Note: the PDK is modified. The flow below ran on ASAP7 with modified .lib files, in which the cells' delays, pin capacitances and power were randomly rescaled. The results are therefore not those of the original ASAP7. The other PDK files (.lef, .gds, wire RC) are unchanged.

`config.mk`:
```
export PLATFORM = asap7
export DESIGN_NAME = logic_unit_pipe_flat
export DESIGN_NICKNAME = d
export VERILOG_FILES = /design/src/rtl/logic_unit_pipe_if.sv /design/src/rtl/logic_unit_pipe.sv /design/src/flat_wrapper.sv
export SDC_FILE = /design/constraint.sdc
export NUM_CORES = 1
export LEC_CHECK = 0
export ABC_AREA = 1
export BC_NLDM_LIB_FILES = /design/modified/asap7sc7p5t_AO_RVT_FF_nldm_211120.lib /design/modified/asap7sc7p5t_INVBUF_RVT_FF_nldm_220122.lib /design/modified/asap7sc7p5t_OA_RVT_FF_nldm_211120.lib /design/modified/asap7sc7p5t_SIMPLE_RVT_FF_nldm_211120.lib /design/modified/asap7sc7p5t_SEQ_RVT_FF_nldm_220123.lib
export BUFFER_PORTS_ARGS = -buffer_cell BUFx2_ASAP7_75t_R
export CORE_AREA = 1.5 1.5 9.7 12
export CORNER = BC
export DETAILED_ROUTE_END_ITERATION = 12
export DIE_AREA = 0 0 11.2 13.5
export PLACE_DENSITY = 0.72
export SLEW_MARGIN = 5
export SYNTH_ARGS = -nofsm -noshare
export SYNTH_HDL_FRONTEND = slang
export SYNTH_SLANG_ARGS = --single-unit
```
`constraint.sdc`:
```
# times in ps, capacitances in fF
create_clock -name clk -period 460 [get_ports clk]
set_input_delay 92 -clock clk [delete_from_list [all_inputs] [get_ports clk]]
set_output_delay 92 -clock clk [all_outputs]
set_load 1 [all_outputs]
```
`src/rtl/logic_unit_pipe_if.sv`:
```
// logic_unit_pipe_if: operand/op input and result output handshake bundle for logic_unit_pipe
interface logic_unit_pipe_if #(
   parameter int WIDTH = 8,
   parameter int CNT_W = 8
);
   logic             in_valid;
   logic             in_ready;
   logic [2:0]       op;
   logic [WIDTH-1:0] a;
   logic [WIDTH-1:0] b;
   logic             acc_mode;
   logic             acc_clear;
   logic             out_valid;
   logic             out_ready;
   logic [WIDTH-1:0] y;
   logic             zero;
   logic             parity;
   logic [WIDTH-1:0] acc;
   logic [CNT_W-1:0] txn_cnt;
   modport master (
      output in_valid, op, a, b, acc_mode, acc_clear, out_ready,
      input  in_ready, out_valid, y, zero, parity, acc, txn_cnt
   );
   modport slave (
      input  in_valid, op, a, b, acc_mode, acc_clear, out_ready,
      output in_ready, out_valid, y, zero, parity, acc, txn_cnt
   );
endinterface

```
`src/rtl/logic_unit_pipe.sv`:
```
// logic_unit_pipe: registered bitwise logic unit with one-deep valid/ready output stage,
// accumulator chaining and a wrapping accepted-transaction counter
module logic_unit_pipe #(
   parameter int WIDTH = 8,
   parameter int CNT_W = 8
) (
   input logic              clk,
   input logic              reset,
   logic_unit_pipe_if.slave bus
);
   typedef enum logic [2:0] {
      OP_AND, OP_OR, OP_NOT, OP_XOR, OP_NAND, OP_NOR, OP_XNOR, OP_PASS
   } op_e;
   logic             out_valid_q, out_valid_d;
   logic [WIDTH-1:0] y_q, y_d;
   logic             zero_q, zero_d;
   logic             parity_q, parity_d;
   logic [WIDTH-1:0] acc_q, acc_d;
   logic [CNT_W-1:0] cnt_q, cnt_d;
   logic             accept;
   logic [WIDTH-1:0] a_eff;
   logic [WIDTH-1:0] res;
   // ready depends only on the output stage so upstream never sees a combinational loop
   assign bus.in_ready = !out_valid_q || bus.out_ready;
   assign accept       = bus.in_valid && bus.in_ready;
   assign a_eff        = bus.acc_clear ? '0 : (bus.acc_mode ? acc_q : bus.a);
   always_comb begin
      res = '0;
      case (op_e'(bus.op))
         OP_AND:  res = a_eff & bus.b;
         OP_OR:   res = a_eff | bus.b;
         OP_NOT:  res = ~a_eff;
         OP_XOR:  res = a_eff ^ bus.b;
         OP_NAND: res = ~(a_eff & bus.b);
         OP_NOR:  res = ~(a_eff | bus.b);
         OP_XNOR: res = ~(a_eff ^ bus.b);
         OP_PASS: res = bus.b;
      endcase
   end
   always_comb begin
      out_valid_d = accept ? 1'b1 : (bus.out_ready ? 1'b0 : out_valid_q);
      y_d         = accept ? res : y_q;
      zero_d      = accept ? ~|res : zero_q;
      parity_d    = accept ? ^res : parity_q;
      acc_d       = accept ? res : (bus.acc_clear ? '0 : acc_q);
      cnt_d       = accept ? cnt_q + 1'b1 : cnt_q;
   end
   always_ff @(posedge clk) begin
      if (reset) begin
         out_valid_q <= 1'b0;
         y_q         <= '0;
         zero_q      <= 1'b1;
         parity_q    <= 1'b0;
         acc_q       <= '0;
         cnt_q       <= '0;
      end else begin
         out_valid_q <= out_valid_d;
         y_q         <= y_d;
         zero_q      <= zero_d;
         parity_q    <= parity_d;
         acc_q       <= acc_d;
         cnt_q       <= cnt_d;
      end
   end
   assign bus.out_valid = out_valid_q;
   assign bus.y         = y_q;
   assign bus.zero      = zero_q;
   assign bus.parity    = parity_q;
   assign bus.acc       = acc_q;
   assign bus.txn_cnt   = cnt_q;
endmodule

```
`src/flat_wrapper.sv`:
```
// flat-port wrapper written by rule: the top's interface ports become plain ports
module logic_unit_pipe_flat 
#(
   parameter int WIDTH = 8,
   parameter int CNT_W = 8
)
  (clk, reset, bus_in_valid, bus_op, bus_a, bus_b, bus_acc_mode, bus_acc_clear, bus_out_ready, bus_in_ready, bus_out_valid, bus_y, bus_zero, bus_parity, bus_acc, bus_txn_cnt);
  logic_unit_pipe_if #(.WIDTH(WIDTH), .CNT_W(CNT_W)) bus_i ();
  input logic clk;
  input logic reset;
  input wire logic [$bits(bus_i.in_valid)-1:0] bus_in_valid;
  input wire logic [$bits(bus_i.op)-1:0] bus_op;
  input wire logic [$bits(bus_i.a)-1:0] bus_a;
  input wire logic [$bits(bus_i.b)-1:0] bus_b;
  input wire logic [$bits(bus_i.acc_mode)-1:0] bus_acc_mode;
  input wire logic [$bits(bus_i.acc_clear)-1:0] bus_acc_clear;
  input wire logic [$bits(bus_i.out_ready)-1:0] bus_out_ready;
  output wire logic [$bits(bus_i.in_ready)-1:0] bus_in_ready;
  output wire logic [$bits(bus_i.out_valid)-1:0] bus_out_valid;
  output wire logic [$bits(bus_i.y)-1:0] bus_y;
  output wire logic [$bits(bus_i.zero)-1:0] bus_zero;
  output wire logic [$bits(bus_i.parity)-1:0] bus_parity;
  output wire logic [$bits(bus_i.acc)-1:0] bus_acc;
  output wire logic [$bits(bus_i.txn_cnt)-1:0] bus_txn_cnt;
  assign bus_i.in_valid = bus_in_valid;
  assign bus_i.op = bus_op;
  assign bus_i.a = bus_a;
  assign bus_i.b = bus_b;
  assign bus_i.acc_mode = bus_acc_mode;
  assign bus_i.acc_clear = bus_acc_clear;
  assign bus_i.out_ready = bus_out_ready;
  assign bus_in_ready = bus_i.in_ready;
  assign bus_out_valid = bus_i.out_valid;
  assign bus_y = bus_i.y;
  assign bus_zero = bus_i.zero;
  assign bus_parity = bus_i.parity;
  assign bus_acc = bus_i.acc;
  assign bus_txn_cnt = bus_i.txn_cnt;
  logic_unit_pipe #(.WIDTH(WIDTH), .CNT_W(CNT_W)) u_core (.clk(clk), .reset(reset), .bus(bus_i));
endmodule
```
`asap7_excerpts/config.mk`:
```
# From asap7/config.mk (excerpt)
# A value set with ?= is a default, which the design's own settings replace.
export DONT_USE_CELLS          = *x1p*_ASAP7* *xp*_ASAP7*
export DONT_USE_CELLS          += SDF* ICG*
export MIN_ROUTING_LAYER       ?= M2
export MIN_CLK_ROUTING_LAYER   ?= M4
export MAX_ROUTING_LAYER       ?= M7
```
`asap7_excerpts/tech.lef`:
```
# From asap7/lef/asap7_tech_1x_201209.lef (excerpt)
LAYER M1
  TYPE ROUTING ;
  DIRECTION VERTICAL ;
  PITCH 0.036 ;
  WIDTH 0.018 ;
END M1
LAYER M2
  TYPE ROUTING ;
  DIRECTION HORIZONTAL ;
  WIDTH 0.018 ;
  PITCH 0.045 0.036 ;
END M2
LAYER M3
  TYPE ROUTING ;
  DIRECTION VERTICAL ;
  PITCH 0.036 ;
  WIDTH 0.018 ;
END M3
LAYER M4
  TYPE ROUTING ;
  DIRECTION HORIZONTAL ;
  PITCH 0.048 ;
  WIDTH 0.024 ;
END M4
LAYER M5
  TYPE ROUTING ;
  DIRECTION VERTICAL ;
  PITCH 0.048 ;
  WIDTH 0.024 ;
END M5
LAYER M6
  TYPE ROUTING ;
  DIRECTION HORIZONTAL ;
  PITCH 0.064 ;
  WIDTH 0.032 ;
END M6
LAYER M7
  TYPE ROUTING ;
  DIRECTION VERTICAL ;
  PITCH 0.064 ;
  WIDTH 0.032 ;
  TYPE ROUTING ;
  DIRECTION VERTICAL ;
END M7
# From asap7/lef/asap7sc7p5t_28_R_1x_220121a.lef (excerpt)
SITE asap7sc7p5t
  CLASS CORE ;
  SIZE 0.054 BY 0.270 ;
END asap7sc7p5t
```
`asap7_excerpts/setRC.tcl`:
```
# From asap7/setRC.tcl (excerpt)
# Resistance in kohm and capacitance in fF, per um of wire. Final timing uses extracted values instead.
set_layer_rc -layer M2 -resistance 4.62311E-02 -capacitance 1.84542E-01
set_layer_rc -layer M3 -resistance 3.63251E-02 -capacitance 1.53955E-01
set_layer_rc -layer M4 -resistance 2.03083E-02 -capacitance 1.89434E-01
set_layer_rc -layer M5 -resistance 1.93005E-02 -capacitance 1.71593E-01
set_layer_rc -layer M6 -resistance 1.18619E-02 -capacitance 1.76146E-01
set_layer_rc -layer M7 -resistance 1.25311E-02 -capacitance 1.47030E-01
set_wire_rc -signal -resistance 3.23151E-02 -capacitance 1.73323E-01
set_wire_rc -clock -resistance 5.13971E-02 -capacitance 1.44549E-01
```
`asap7_excerpts/modified/cells.lib`:
```
/* modified .lib: these are not the original PDK's values */
/* Excerpt of the modified library that the flow read. It holds, for a selection of cell families,
   the type with the most instances after synthesis (run 1). Some cells of the worst setup path
   after synthesis (run 1) are included. Delay tables are given for some arcs of that path, cut to
   the rows and columns near its slews and loads. Of an arc's conditions, only those that set its
   delay on the path are kept. Further tables are examples, with their first few index points only.
   All files have the units and conditions of the first. Everything else is left out. */
/* /design/modified/asap7sc7p5t_AO_RVT_FF_nldm_211120.lib (modified) */
library (asap7sc7p5t_AO_RVT_FF_nldm_211120) {
  delay_model : table_lookup;
  capacitive_load_unit (1,ff);
  leakage_power_unit : "1pW";
  time_unit : "1ps";
  voltage_unit : "1V";
  input_threshold_pct_fall : 50;
  input_threshold_pct_rise : 50;
  nom_voltage : 0.77;
  output_threshold_pct_fall : 50;
  output_threshold_pct_rise : 50;
  slew_lower_threshold_pct_fall : 10;
  slew_lower_threshold_pct_rise : 10;
  slew_upper_threshold_pct_fall : 90;
  slew_upper_threshold_pct_rise : 90;
  lu_table_template (delay_template_7x7_x1) {
    variable_1 : input_net_transition;
    variable_2 : total_output_net_capacitance;
  }
  cell (AOI21x1_ASAP7_75t_R) {
    area : 0.11664;
    leakage_power () {
      value : 126.036;
    }
    pin (Y) {
      direction : output;
      function : "(!A1 * !B) + (!A2 * !B)";
      timing () {
        related_pin : "A2";
        timing_sense : negative_unate;
        timing_type : combinational;
        cell_rise (delay_template_7x7_x1) {
          index_1 ("5, 10");
          index_2 ("0.36, 0.72");
          values ( \
            "7.74428, 8.86386", \
            "9.08569, 10.2673" \
          );
        }
      }
    }
    pin (A1) {
      direction : input;
      capacitance : 1.22739;
    }
    pin (A2) {
      direction : input;
      capacitance : 1.07887;
    }
    pin (B) {
      direction : input;
      capacitance : 1.2292;
    }
  }
}
/* /design/modified/asap7sc7p5t_INVBUF_RVT_FF_nldm_220122.lib (modified) */
library (asap7sc7p5t_INVBUF_RVT_FF_nldm_211120) {
  lu_table_template (delay_template_7x7_x1) {
    variable_1 : input_net_transition;
    variable_2 : total_output_net_capacitance;
  }
  cell (BUFx12f_ASAP7_75t_R) {
    area : 0.26244;
    pin (Y) {
      direction : output;
      function : "A";
      timing () {
        related_pin : "A";
        timing_sense : positive_unate;
        timing_type : combinational;
        cell_fall (delay_template_7x7_x1) {
          index_1 ("5, 10");
          index_2 ("5.76, 11.52, 23.04");
          values ( \
            "12.252, 13.9989, 16.9135", \
            "13.8548, 15.603, 18.5397" \
          );
        }
      }
    }
    pin (A) {
      direction : input;
      capacitance : 3.04405;
    }
  }
  cell (BUFx6f_ASAP7_75t_R) {
    area : 0.1458;
    leakage_power () {
      value : 260.93;
    }
    pin (Y) {
      direction : output;
      function : "A";
    }
    pin (A) {
      direction : input;
      capacitance : 1.5598;
    }
  }
  cell (INVx1_ASAP7_75t_R) {
    area : 0.04374;
    leakage_power () {
      value : 33.2685;
    }
    pin (Y) {
      direction : output;
      function : "!A";
      timing () {
        related_pin : "A";
        timing_sense : negative_unate;
        timing_type : combinational;
        cell_fall (delay_template_7x7_x1) {
          index_1 ("5, 10");
          index_2 ("0.72, 1.44, 2.88");
          values ( \
            "3.75485, 5.10303, 7.78348", \
            "4.72834, 6.34937, 9.09576" \
          );
        }
      }
    }
    pin (A) {
      direction : input;
      capacitance : 0.635856;
    }
  }
}
/* /design/modified/asap7sc7p5t_OA_RVT_FF_nldm_211120.lib (modified) */
library (asap7sc7p5t_OA_RVT_FF_nldm_211120) {
  lu_table_template (delay_template_7x7_x1) {
    variable_1 : input_net_transition;
    variable_2 : total_output_net_capacitance;
  }
  power_lut_template (power_template_7x7_x1) {
    variable_1 : input_transition_time;
    variable_2 : total_output_net_capacitance;
  }
  cell (OAI21x1_ASAP7_75t_R) {
    area : 0.11664;
    leakage_power () {
      value : 125.457;
    }
    pin (Y) {
      direction : output;
      function : "(!A1 * !A2) + (!B)";
      timing () {
        related_pin : "B";
        timing_sense : negative_unate;
        timing_type : combinational;
        when : "(!A1 * A2)";
        cell_fall (delay_template_7x7_x1) {
          index_1 ("5, 10, 20");
          index_2 ("0.72, 1.44");
          values ( \
            "7.37728, 9.14012", \
            "8.95173, 10.7723", \
            "11.1204, 13.4997" \
          );
        }
      }
      internal_power () {
        related_pin : "B";
        when : "(!A1 * A2)";
        rise_power (power_template_7x7_x1) {
          index_1 ("5, 10, 20");
          index_2 ("0.72, 1.44");
          values ( \
            "0.322798, 0.32904", \
            "0.31532, 0.319087", \
            "0.31541, 0.318268" \
          );
        }
      }
    }
    pin (A1) {
      direction : input;
      capacitance : 0.978976;
    }
    pin (A2) {
      direction : input;
      capacitance : 0.852347;
    }
    pin (B) {
      direction : input;
      capacitance : 1.08932;
    }
  }
}
/* /design/modified/asap7sc7p5t_SIMPLE_RVT_FF_nldm_211120.lib (modified) */
library (asap7sc7p5t_SIMPLE_RVT_FF_nldm_250407) {
  lu_table_template (delay_template_7x7) {
    variable_1 : input_net_transition;
    variable_2 : total_output_net_capacitance;
  }
  power_lut_template (power_template_7x7) {
    variable_1 : input_transition_time;
    variable_2 : total_output_net_capacitance;
  }
  cell (AND3x1_ASAP7_75t_R) {
    area : 0.08748;
    cell_leakage_power : 65.7719;
    leakage_power () {
      value : 65.7719;
    }
    pin (Y) {
      direction : output;
      function : "(A * B * C)";
      timing () {
        related_pin : "A";
        timing_sense : positive_unate;
        timing_type : combinational;
        cell_rise (delay_template_7x7) {
          index_1 ("5, 10");
          index_2 ("0.72, 1.44");
          values ( \
            "16.9965, 19.7588", \
            "18.3515, 21.0985" \
          );
        }
      }
    }
    pin (A) {
      direction : input;
      capacitance : 0.620656;
    }
    pin (B) {
      direction : input;
      capacitance : 0.581825;
    }
    pin (C) {
      direction : input;
      capacitance : 0.613146;
    }
  }
  cell (NAND2x1_ASAP7_75t_R) {
    area : 0.08748;
    cell_leakage_power : 84.7064;
    leakage_power () {
      value : 84.7064;
    }
    pin (Y) {
      direction : output;
      function : "(!A) + (!B)";
      timing () {
        related_pin : "B";
        timing_sense : negative_unate;
        timing_type : combinational;
        cell_rise (delay_template_7x7) {
          index_1 ("5, 10");
          index_2 ("0.72, 1.44");
          values ( \
            "5.79354, 7.73024", \
            "7.2576, 9.22224" \
          );
        }
      }
      internal_power () {
        related_pin : "B";
        rise_power (power_template_7x7) {
          index_1 ("5, 10, 20");
          index_2 ("0.72, 1.44");
          values ( \
            "0.253812, 0.277499", \
            "0.231492, 0.252042", \
            "0.223601, 0.235895" \
          );
        }
      }
    }
    pin (A) {
      direction : input;
      capacitance : 1.19767;
    }
    pin (B) {
      direction : input;
      capacitance : 1.19941;
    }
  }
  cell (NOR2x1_ASAP7_75t_R) {
    area : 0.08748;
    cell_leakage_power : 70.1855;
    leakage_power () {
      value : 70.1855;
    }
    pin (Y) {
      direction : output;
      function : "(!A * !B)";
      timing () {
        related_pin : "B";
        timing_sense : negative_unate;
        timing_type : combinational;
        cell_rise (delay_template_7x7) {
          index_1 ("10, 20");
          index_2 ("1.44, 2.88");
          values ( \
            "10.8446, 15.2326", \
            "13.6879, 18.8237" \
          );
        }
      }
    }
    pin (A) {
      direction : input;
      capacitance : 0.882446;
    }
    pin (B) {
      direction : input;
      capacitance : 0.894394;
    }
  }
  cell (OR2x2_ASAP7_75t_R) {
    area : 0.08748;
    cell_leakage_power : 92.9151;
    leakage_power () {
      value : 92.9151;
    }
    pin (Y) {
      direction : output;
      function : "(A) + (B)";
      timing () {
        related_pin : "A";
        timing_sense : positive_unate;
        timing_type : combinational;
        cell_rise (delay_template_7x7) {
          index_1 ("5, 10, 20");
          index_2 ("1.44, 2.88");
          values ( \
            "14.2837, 16.639", \
            "15.8444, 18.1936", \
            "18.7859, 21.135" \
          );
        }
      }
    }
    pin (A) {
      direction : input;
      capacitance : 0.597084;
    }
    pin (B) {
      direction : input;
      capacitance : 0.594924;
    }
  }
  cell (XOR2x1_ASAP7_75t_R) {
    area : 0.17496;
    pin (Y) {
      direction : output;
      function : "(A * !B) + (!A * B)";
      timing () {
        related_pin : "A";
        timing_sense : positive_unate;
        timing_type : combinational;
        when : "!B";
        cell_fall (delay_template_7x7) {
          index_1 ("5, 10");
          index_2 ("0.72, 1.44, 2.88");
          values ( \
            "10.9662, 11.9405, 13.5589", \
            "11.7315, 12.7028, 14.3272" \
          );
        }
      }
    }
    pin (A) {
      direction : input;
      capacitance : 1.66644;
    }
    pin (B) {
      direction : input;
      capacitance : 1.66298;
    }
  }
  cell (XOR2x2_ASAP7_75t_R) {
    area : 0.16038;
    cell_leakage_power : 171.915;
    leakage_power () {
      value : 171.915;
    }
    pin (Y) {
      direction : output;
      function : "(A * !B) + (!A * B)";
    }
    pin (A) {
      direction : input;
      capacitance : 0.975909;
    }
    pin (B) {
      direction : input;
      capacitance : 1.06011;
    }
  }
}
/* /design/modified/asap7sc7p5t_SEQ_RVT_FF_nldm_220123.lib (modified) */
library (asap7sc7p5t_SEQ_RVT_FF_nldm_220123) {
  lu_table_template (delay_template_7x7) {
    variable_1 : input_net_transition;
    variable_2 : total_output_net_capacitance;
  }
  power_lut_template (passive_power_template_7x1) {
    variable_1 : input_transition_time;
  }
  cell (DFFHQNx1_ASAP7_75t_R) {
    area : 0.2916;
    leakage_power () {
      value : 152.205;
    }
    pin (QN) {
      direction : output;
      function : "IQN";
      timing () {
        related_pin : "CLK";
        timing_sense : non_unate;
        timing_type : rising_edge;
        cell_rise (delay_template_7x7) {
          index_1 ("5, 10");
          index_2 ("0.72, 1.44, 2.88");
          values ( \
            "43.2063, 47.4703, 54.4421", \
            "45.2196, 49.4327, 56.4124" \
          );
        }
      }
    }
    pin (CLK) {
      direction : input;
      capacitance : 0.417608;
      internal_power () {
        when : "(!D * !QN)";
        fall_power (passive_power_template_7x1) {
          index_1 ("5, 10, 20");
          values ( \
            "0.510957, 0.506832, 0.503161" \
          );
        }
      }
    }
    pin (D) {
      direction : input;
      capacitance : 0.49708;
    }
    ff (IQN,IQNN) {
      clocked_on : "CLK";
      next_state : "!D";
    }
  }
}
```
(results with the modified .lib)
Use of the excerpt's cells after synthesis (run 1)

Cells by type:

| library cell     | number | area (µm²) |
|---|---|---|
| NAND2x1          | 102    | 8.923 |
| INVx1            | 58     | 2.537 |
| OAI21x1          | 32     | 3.732 |
| DFFHQNx1         | 27     | 7.873 |
| AOI21x1          | 24     | 2.799 |
| NOR2x1           | 23     | 2.012 |
| XOR2x2           | 15     | 2.406 |
| OR2x2            | 9      | 0.787 |
| AND3x1           | 7      | 0.612 |
| XOR2x1           | 4      | 0.700 |
| BUFx6f           | 4      | 0.583 |
| BUFx12f          | 2      | 0.525 |
| other types (18) | 56     | 7.363 |
| total            | 363    | 40.853 |

Worst setup path after synthesis (run 1), arc by arc

Ideal clock, no wire load.

Path type: input port to flip-flop
Arrival at the input port: 92.0 ps

Arc by arc:

| library cell | arc     | edge in and out | slew at the input (ps) | fanout | load (fF) | arc delay (ps) | output arrival (ps) |
|---|---|---|---|---|---|---|---|
| BUFx12f      | A -> Y  | fall -> fall    | 0.0                    | 8      | 15.12     | 13.3           | 105.3 |
| INVx11       | A -> Y  | fall -> rise    | 11.1                   | 9      | 9.91      | 6.4            | 111.7 |
| OAI21x1      | B -> Y  | rise -> fall    | 7.5                    | 1      | 0.89      | 8.6            | 120.3 |
| NOR2x1       | B -> Y  | fall -> rise    | 10.4                   | 2      | 2.47      | 14.1           | 134.4 |
| XOR2x2       | A -> Y  | rise -> rise    | 20.9                   | 2      | 1.83      | 19.3           | 153.8 |
| INVx1        | A -> Y  | rise -> fall    | 7.0                    | 1      | 1.20      | 5.1            | 158.9 |
| NAND2x1      | B -> Y  | fall -> rise    | 6.3                    | 1      | 1.20      | 7.5            | 166.3 |
| NAND2x1      | B -> Y  | rise -> fall    | 14.1                   | 1      | 1.48      | 8.3            | 174.6 |
| NAND3x1      | B -> Y  | fall -> rise    | 10.7                   | 3      | 2.99      | 16.2           | 190.8 |
| XOR2x2       | A -> Y  | rise -> fall    | 25.9                   | 1      | 1.60      | 17.2           | 208.1 |
| XOR2x1       | B -> Y  | fall -> fall    | 6.2                    | 1      | 1.65      | 12.2           | 220.3 |
| XOR2x1       | A -> Y  | fall -> fall    | 8.7                    | 1      | 1.08      | 12.0           | 232.3 |
| AOI21x1      | A2 -> Y | fall -> rise    | 7.0                    | 1      | 0.50      | 8.7            | 241.0 |

Arrival: 241.0 ps
Data required time: 440.9 ps
Setup slack: 199.9 ps

(results with the modified .lib)
==> impl_metrics.json, run 1 <==
{
  "status": "complete, no violations",
  "finalHoldViolations": 0,
  "synth_area_um2": 40.9,
  "min_period_over_period": 0.614,
  "p_per_area_nw_per_um2": 5220,
  "setup-violations-final": 0,
  "htreeDepth": 1,
  "post-dp-hpwl_um": 629,
  "cp_slowest_cell": "BUFx2",
  "cpPeakStageDelay_ps": 43,
  "grt_max_degree": 31,
  "coreArea_um2": 83.7,
  "gp_congestion": 0.572,
  "holdWs_ps": 53.8,
  "root_buffer": "BUFx2",
  "rsz0062_at_grt": "no",
  "fin_cells": 486,
  "ir_drop_v": 0.00145,
  "die_area_um2": 151,
  "avgViaCountPerCell": 5.59,
  "num-nets-final": 436,
  "totalWireLength_um": 728,
  "io_pins": 53,
  "r2r_start": "u_core.bus.out_valid$_SDFFE_PP0P_",
  "use_m2": 0.124,
  "die-width_um": 11.2,
  "fmax_mhz": 3540,
  "hold_depth": 2,
  "maxSlewViolCount": 0,
  "synth.distinct_cells": 30,
  "synth_comb_area_leader": "simple AND/OR/NAND/NOR gates",
  "clk-insertion-delay-late_ps": 36,
  "first_pass_iters": 4,
  "relSlewSlack": 0.663,
  "grt-busiest-layer": "M3",
  "port_buffers": 52,
  "synth-compound-area-share": 0.175,
  "hold_start": "u_core.bus.txn_cnt[5]$_SDFFE_PP0P_",
  "path_common_cell": "XOR2x1",
  "path_clk_slew_ps": 27,
  "cts_setup_buffers": 0,
  "die_h_um": 13.5,
  "reg2reg_depth": 10,
  "cap_violations": 0,
  "grt_pass1_wl_um": 1220,
  "worst_hold_path_type": "register to register",
  "avgSynthCellArea_um2": 0.113,
  "grtUsagem4": 0.0185,
  "cts_tree": "done",
  "ctsHoldBuffers": 0,
  "areaGrowthSynthToFinish_pct": 12.0,
  "worstMarginPinSlew_ps": 108,
  "first_iter_violations": 57,
  "gr-usage-m3": 0.134,
  "postRouteAntennaNets": 0,
  "grt_remaining_overflow": 0,
  "path_cells": "BUFx2 -> OAI21x1 -> NOR2x2 -> XOR2x2 -> NAND2x1 -> NAND2x2 -> NAND3x2 -> XOR2x1 -> XOR2x1 -> XOR2x1 -> AOI21x1",
  "synthCells": 363,
  "final_core_util": 0.547,
  "holdPathEnd": "u_core.bus.txn_cnt[5]$_SDFFE_PP0P_",
  "yosys_warnings": 1,
  "cp-end-kind": "register",
  "cp.arrival_ps": 306,
  "synth_xor_area_frac": 0.0799,
  "synth_fa_ha_area_frac": 0,
  "drc_errors": 0,
  "worstSetupStartpointType": "input pin",
  "finClkSkew_ps": 3.13,
  "diodes": 0,
  "cts_sinks": 27,
  "timing.rr.end": "u_core.bus.txn_cnt[7]$_SDFFE_PP0P_",
  "path_class": "input pin to register",
  "vias": 2719,
  "required_ps": 484,
  "finalSetupTns_ps": 0,
  "grt_usage": 0.0611,
  "cp_max_fo": 30,
  "synthSimpleGateAreaFrac": 0.441,
  "place_inst": 482,
  "cts_made_buffers": 3,
  "r2r_slack_ps": 222,
  "wl_per_cell_um": 1.50,
  "period_needed_ps": 282,
  "start_util": 0.488,
  "rows": 38,
  "synth_nets": 388,
  "cts-resized-gates": 0,
  "grt_pass1_vias": 2839,
  "drive_above_1_share": 0.273,
  "leakage_nw": 33.4,
  "clk_path_buf_depth": 2,
  "yosysSeqAreaShare": 0.193,
  "ys_ff_latch": 27
}
-- power breakdown --
part           switching [mW]  internal (mW)
registers             0.00491         0.0684
clock network          0.0220        0.00829
logic                  0.0786         0.0566
-- sequential cells by signal (all words and copies together) (netlist names) --
register and count:
u_core.bus.y 8, u_core.bus.parity 1, u_core.bus.acc 8, u_core.bus.txn_cnt 8
u_core.bus.zero 1, u_core.bus.out_valid 1
-- layer usage --
layer	wire length, um	vias to the layer above	share of wire
M1	-	1186	-
M2	277	1414	0.38
M3	362	88	0.50
M4	56	31	0.077
M5	32	0	0.044
M6	0	0	0
M7	0	-	0
-- cell usage after synthesis (all sizes together) --
cell type | instances | share of area
BUF | 9 | 0.034
INV | 66 | 0.078
NOR2 | 34 | 0.089
NAND3 | 14 | 0.061
OAI21 | 32 | 0.091
AND3 | 7 | 0.015
OR3 | 1 | 0.0021
NAND2 | 109 | 0.24
OA21 | 1 | 0.0025
AOI21 | 24 | 0.069
DFFHQN | 27 | 0.19
OR2 | 9 | 0.019
XNOR2 | 1 | 0.0039
AND2 | 2 | 0.0057
OR4 | 2 | 0.0054
AO21 | 6 | 0.013
XOR2 | 19 | 0.076
-- cells in the final DEF (no fill, tap or decap), drive strengths merged, types with 2 or more instances in the layout --
| cell | synthesis | final |
|---|---|---|
| AND2 | 2 | 2 |
| AND3 | 7 | 7 |
| AO21 | 6 | 6 |
| AOI21 | 24 | 24 |
| BUF | 9 | 55 |
| DFFHQN | 27 | 27 |
| INV | 66 | 67 |
| NAND2 | 109 | 109 |
| NAND3 | 14 | 14 |
| NOR2 | 34 | 34 |
| OAI21 | 32 | 32 |
| OR2 | 9 | 9 |
| OR4 | 2 | 2 |
| XOR2 | 19 | 19 |
-- cell type report --
type	instances	area, um^2
Inverter	66	3.18
Fill cell	502	37.9
Sequential cell	27	7.87
Multi-Input combinational cell	261	28.4
Timing Repair Buffer	52	3.79
Tap cell	76	2.22
Clock inverter	1	0.0437
Clock buffer	3	0.219
-- logic make-up after synthesis --
kind of cell,count (synthesis)
xor+xnor,20
buf+inv,75
simple gates,178
flops,27
compound gates,63
-- how the worst max path moves through the flow --
stage                  startpoint                              to  slack (ps)  depth (start not counted)
floorplan           bus_acc_clear  u_core.bus.parity$_SDFFE_PP0P_         200                         13
global placement     bus_acc_mode  u_core.bus.parity$_SDFFE_PP0P_         139                         11
detailed placement   bus_acc_mode  u_core.bus.parity$_SDFFE_PP0P_         137                         11
CTS                  bus_acc_mode  u_core.bus.parity$_SDFFE_PP0P_         180                         11
global route         bus_acc_mode  u_core.bus.parity$_SDFFE_PP0P_         170                         11
finish               bus_acc_mode  u_core.bus.parity$_SDFFE_PP0P_         178                         11
-- critical path, delay by kind of cell --
kind / cells / cell delay (ps)
compound gates: 2 / 50
xor+xnor: 4 / 59
simple gates: 4 / 54
buf+inv: 1 / 43
-- stage by stage --
stage | worst slack [ps] | power [mW] | instance area (um^2)
6_report | 178 | 0.239 | 45.8
5_1_grt | 170 | 0.250 | 45.8
4_1_cts | 180 | 0.241 | 45.8
3_5_place_dp | 137 | 0.212 | 45.5
3_3_place_gp | 139 | 0.211 | 45.5
2_1_floorplan | 200 | 0.192 | 40.9
Note: power is estimated with default switching activity, not from simulation.
==> inputs of run 2 (changes only) <==
Clock period 460 ps to 284 ps, I/O delays scaled along.
(results with the modified .lib)
==> run 2 against run 1 <==
Via count grew 0.81%. Largest cell class unchanged. Hold slack got worse by 8.1 ps. Die area did not move.
==> impl_metrics.json, run 2 (synthesis gave the netlist of run 1 again) <==
{
  "status": "complete, no violations",
  "path_clk_slew_ps": 27,
  "ir_drop_v": 0.00187,
  "totalWireLength_um": 742,
  "cp_max_fo": 12,
  "first_pass_iters": 2,
  "fmax_mhz": 4550,
  "maxSlewViolCount": 0,
  "finalSetupTns_ps": 0,
  "finalHoldViolations": 0,
  "worstMarginPinSlew_ps": 87.1,
  "htreeDepth": 1,
  "grt_usage": 0.0619,
  "crit_path_start": "bus_acc_mode",
  "holdPathEnd": "u_core.bus.txn_cnt[0]$_SDFFE_PP0P_",
  "diodes": 0,
  "areaGrowthSynthToFinish_pct": 12.8,
  "gp_congestion": 0.563,
  "grt_remaining_overflow": 0,
  "start_util": 0.488,
  "hold_start": "bus_in_valid",
  "clk_path_buf_depth": 2,
  "reg2reg_depth": 11,
  "coreArea_um2": 83.7,
  "die-width_um": 11.2,
  "cp-end-kind": "register",
  "final_cell_mix": "NAND2x1 (102), INVx1 (59), BUFx2 (55)",
  "cp.arrival_ps": 244,
  "grt_pass1_vias": 2862,
  "relSlewSlack": 0.728,
  "cts_tree": "done",
  "worst_hold_path_type": "input pin to register",
  "r2r_slack_ps": 66,
  "cp_slowest_cell": "BUFx3",
  "period_needed_ps": 220,
  "path_delay_family": "XOR/XNOR gates",
  "cts_made_buffers": 3,
  "r2r_start": "u_core.bus.acc[2]$_SDFFE_PP0P_",
  "die_area_um2": 151,
  "avgViaCountPerCell": 5.61,
  "timing.rr.end": "u_core.bus.parity$_SDFFE_PP0P_",
  "layout.cells.most_common": "NAND2x1",
  "drc_errors": 0,
  "path_buf_inv": 3,
  "drive_above_1_share": 0.278,
  "leakage_nw": 33.6,
  "worstSetupStartpointType": "input pin",
  "cts_sinks": 27,
  "min_period_over_period": 0.774,
  "die_h_um": 13.5,
  "p_per_area_nw_per_um2": 8470,
  "cpPeakStageDelay_ps": 25,
  "finClkSkew_ps": 2.94,
  "setup-violations-final": 0,
  "grt_pass1_wl_um": 1240,
  "rsz0062_at_grt": "no",
  "grt_max_degree": 21,
  "wl_per_cell_um": 1.52,
  "required_ps": 308,
  "hold_depth": 5,
  "clk-insertion-delay-late_ps": 36,
  "postRouteAntennaNets": 0,
  "path_class": "input pin to register",
  "post-dp-hpwl_um": 647,
  "ctsHoldBuffers": 0,
  "path_cells": "BUFx2 -> BUFx3 -> OAI21x1 -> NOR2x1 -> XOR2x2 -> INVx1 -> NAND2x1 -> NAND2x1 -> NAND3x1 -> XOR2x2 -> XOR2x1 -> XOR2x1 -> AOI21x1",
  "port_buffers": 52,
  "cts_setup_buffers": 0,
  "root_buffer": "BUFx2",
  "rows": 38,
  "io_pins": 53,
  "first_iter_violations": 40,
  "cap_violations": 0,
  "num-nets-final": 439,
  "vias": 2741,
  "power_uw": 390,
  "cts-resized-gates": 0,
  "fillCellCount": 496
}
## run 2: final cells by class
| cell class | instances | area, um^2 | share of cell area |
|---|---|---|---|
| multi-input combinational | 261 | 28.4 | 0.617 |
| timing repair buffer | 55 | 4.11 | 0.0892 |
| clock buffer | 3 | 0.219 | 0.00475 |
| sequential | 27 | 7.87 | 0.171 |
| inverter | 66 | 3.18 | 0.0690 |
| clock inverter | 1 | 0.0437 | 0.000949 |
| tap | 76 | 2.22 | 0.0481 |
## run 2: worst min-delay path, stage by stage
cell,delay (ps)
BUFx2,12
NAND2x2,6
NOR2x2,8
INVx2,5
AND3x1,11
## run 2: power breakdown
| part | internal, mW | switching [mW] | total (mW) |
|---|---|---|---|
| logic | 0.0926 | 0.129 | 0.221 |
| registers | 0.111 | 0.00810 | 0.119 |
| clock network | 0.0134 | 0.0366 | 0.0500 |
| total | 0.217 | 0.173 | 0.390 |
## run 2: worst max-delay path by stage
stage | to | slack (ps) | cells after the start
floorplan | u_core.bus.parity$_SDFFE_PP0P_ | 59 | 13
global placement | u_core.bus.parity$_SDFFE_PP0P_ | 25 | 13
detailed placement | u_core.bus.parity$_SDFFE_PP0P_ | 22 | 13
CTS | u_core.bus.parity$_SDFFE_PP0P_ | 65 | 11
global route | u_core.bus.parity$_SDFFE_PP0P_ | 57 | 13
finish | u_core.bus.parity$_SDFFE_PP0P_ | 64 | 13
## run 2: through the flow
step	instance area (um^2)	hold slack, ps	instances	utilization	setup slack, ps
after floorplan	40.9	50.2	363	-	59.1
after global placement	45.8	51.6	485	0.548	24.6
after detailed placement	45.8	52.1	485	0.548	22.2
after CTS	46.1	45.7	489	0.551	64.6
after global routing	46.1	45.8	489	0.551	56.9
final	46.1	45.7	489	0.551	64.2
## run 2: per-layer routing
| layer | routed length [um] | vias up | track usage |
|---|---|---|---|
| M7 | 0 | - | 0 |
| M2 | 282 | 1428 | 0.123 |
| M5 | 24 | 0 | 0.0148 |
| M6 | 0 | 0 | 0 |
| M3 | 385 | 86 | 0.140 |
| M1 | - | 1196 | - |
| M4 | 49 | 31 | 0.0185 |
==> inputs of run 3 (changes only) <==
Settings changed: PLACE_DENSITY 0.72 to 0.75.
Clock period 284 ps to 180 ps, I/O delays scaled along.
(results with the modified .lib)
==> run 3 against run 2 <==
Clock power up 69%. The run now ends with setup timing unresolved. Hold slack lost 29 ps. Largest power group unchanged. Critical path type is now register to register. Via count increased by 7.1%.
==> impl_metrics.json, run 3 (synthesis gave the netlist of run 1 again) <==
{
  "setup-violations-final": 22,
  "cp_max_fo": 3,
  "grt_remaining_overflow": 0,
  "die_area_um2": 151,
  "relSlewSlack": 0.816,
  "die-width_um": 11.2,
  "cts_made_buffers": 3,
  "fin_cells": 527,
  "post-dp-hpwl_um": 652,
  "min_period_over_period": 1.18,
  "place_inst": 519,
  "cts_tree": "done",
  "worstMarginPinSlew_ps": 59.0,
  "grt_usage": 0.0628,
  "wl_per_cell_um": 1.43,
  "drive_above_1_share": 0.379,
  "die_h_um": 13.5,
  "drc_errors": 0,
  "maxSlewViolCount": 0,
  "avgViaCountPerCell": 5.57,
  "required_ps": 206,
  "power_uw": 662,
  "worstSetupStartpointType": "register",
  "clk_path_buf_depth": 2,
  "multi_input_area_um2": 29.0,
  "grt_pass1_vias": 2906,
  "violations": "setup timing",
  "final_cell_mix": "NAND2x1 (101), BUFx2 (55), INVx1 (50)",
  "cp.arrival_ps": 238,
  "worst_slack_ps": -32.2,
  "coreArea_um2": 83.7,
  "diodes": 0,
  "totalWireLength_um": 756,
  "ir_drop_v": 0.00298,
  "status": "complete, but fails checks",
  "worst_hold_path_type": "input pin to register",
  "start_util": 0.488,
  "ff_latch_area_um2": 7.87,
  "root_buffer": "BUFx2",
  "gp_congestion": 0.513,
  "fillCellCount": 474,
  "path_clk_slew_ps": 30,
  "final_core_util": 0.601,
  "postRouteAntennaNets": 0,
  "first_pass_iters": 2,
  "cts_sinks": 27,
  "io_pins": 53,
  "clk-insertion-delay-late_ps": 38,
  "grt_pass1_wl_um": 1260,
  "fmax_mhz": 4710,
  "htreeDepth": 1,
  "grt_max_degree": 17,
  "p_per_area_nw_per_um2": 13200,
  "port_buffers": 52,
  "path_class": "register to register",
  "cap_violations": 0,
  "vias": 2936,
  "cp-end-kind": "register",
  "finClkSkew_ps": 3.65,
  "period_needed_ps": 212,
  "first_iter_violations": 47,
  "areaGrowthSynthToFinish_pct": 23.1,
  "rows": 38,
  "num-nets-final": 477,
  "leakage_nw": 38.1,
  "layout.cells.most_common": "NAND2x1",
  "finalHoldViolations": 0,
  "rsz0062_at_grt": "yes"
}
## run 3: final cells by class
cell class | instances | area share
clock buffer | 3 | 0.00435
clock inverter | 1 | 0.00145
multi-input combinational | 261 | 0.576
sequential | 27 | 0.157
tap | 76 | 0.0441
inverter | 66 | 0.0655
timing repair buffer | 93 | 0.152
## run 3: timing repair
action / CTS / global route
setup buffers: 2 / 3
resized for setup: 12 / 2
pin swaps: 23 / 19
hold endpoints to repair: 0 / 0
endpoints found under the setup margin: 22 / 22
hold buffers: 0 / 0
## run 3: worst max-delay path, stage by stage (launching register included)
cell and delay, ps:
DFFHQNx1 64, NAND2x1 12, INVx1 8, NOR2x2 11, XOR2x2 20, INVx2 4
NAND2x1 7, NAND2x1 9, NAND3x1 16, XOR2x1 12, XOR2x2 14, XOR2x1 12
AOI21x1 9
## run 3: power by group
group	internal (mW)	switching (mW)
registers	0.175	0.0118
clock network	0.0224	0.0622
logic	0.175	0.216
total	0.372	0.290
## run 3: path summary, 6_finish.rpt
check,from,to,cells after the start,slack (ps)
max,u_core.bus.acc[1]$_SDFFE_PP0P_,u_core.bus.parity$_SDFFE_PP0P_,12,-32
min,reset,u_core.bus.acc[6]$_SDFFE_PP0P_,2,17
max reg2reg,u_core.bus.acc[1]$_SDFFE_PP0P_,u_core.bus.parity$_SDFFE_PP0P_,12,-32
min reg2reg,u_core.bus.txn_cnt[5]$_SDFFE_PP0P_,u_core.bus.txn_cnt[5]$_SDFFE_PP0P_,2,54
## run 3: through the flow
| step | hold slack (ps) | setup WS (ps) | TNS [ps] | cell area [um^2] |
|---|---|---|---|---|
| 3_3_place_gp | 51.4 | -48.3 | -695 | 49.3 |
| 4_1_cts | 16.8 | -32.8 | -381 | 50.1 |
| 6_report | 16.9 | -32.2 | -401 | 50.3 |
| 5_1_grt | 16.7 | -42.1 | -573 | 50.3 |
| 2_1_floorplan | 45.6 | -34.2 | -134 | 41.3 |
| 3_5_place_dp | 52.8 | -50.5 | -733 | 49.3 |
## run 3: routing by layer
metal	routed length, um	part of all wire	global-route usage
M2	267	0.35	0.120
M3	412	0.54	0.148
M4	52	0.069	0.0169
M5	22	0.029	0.0148
M6	0	0	0
M7	0	0	0
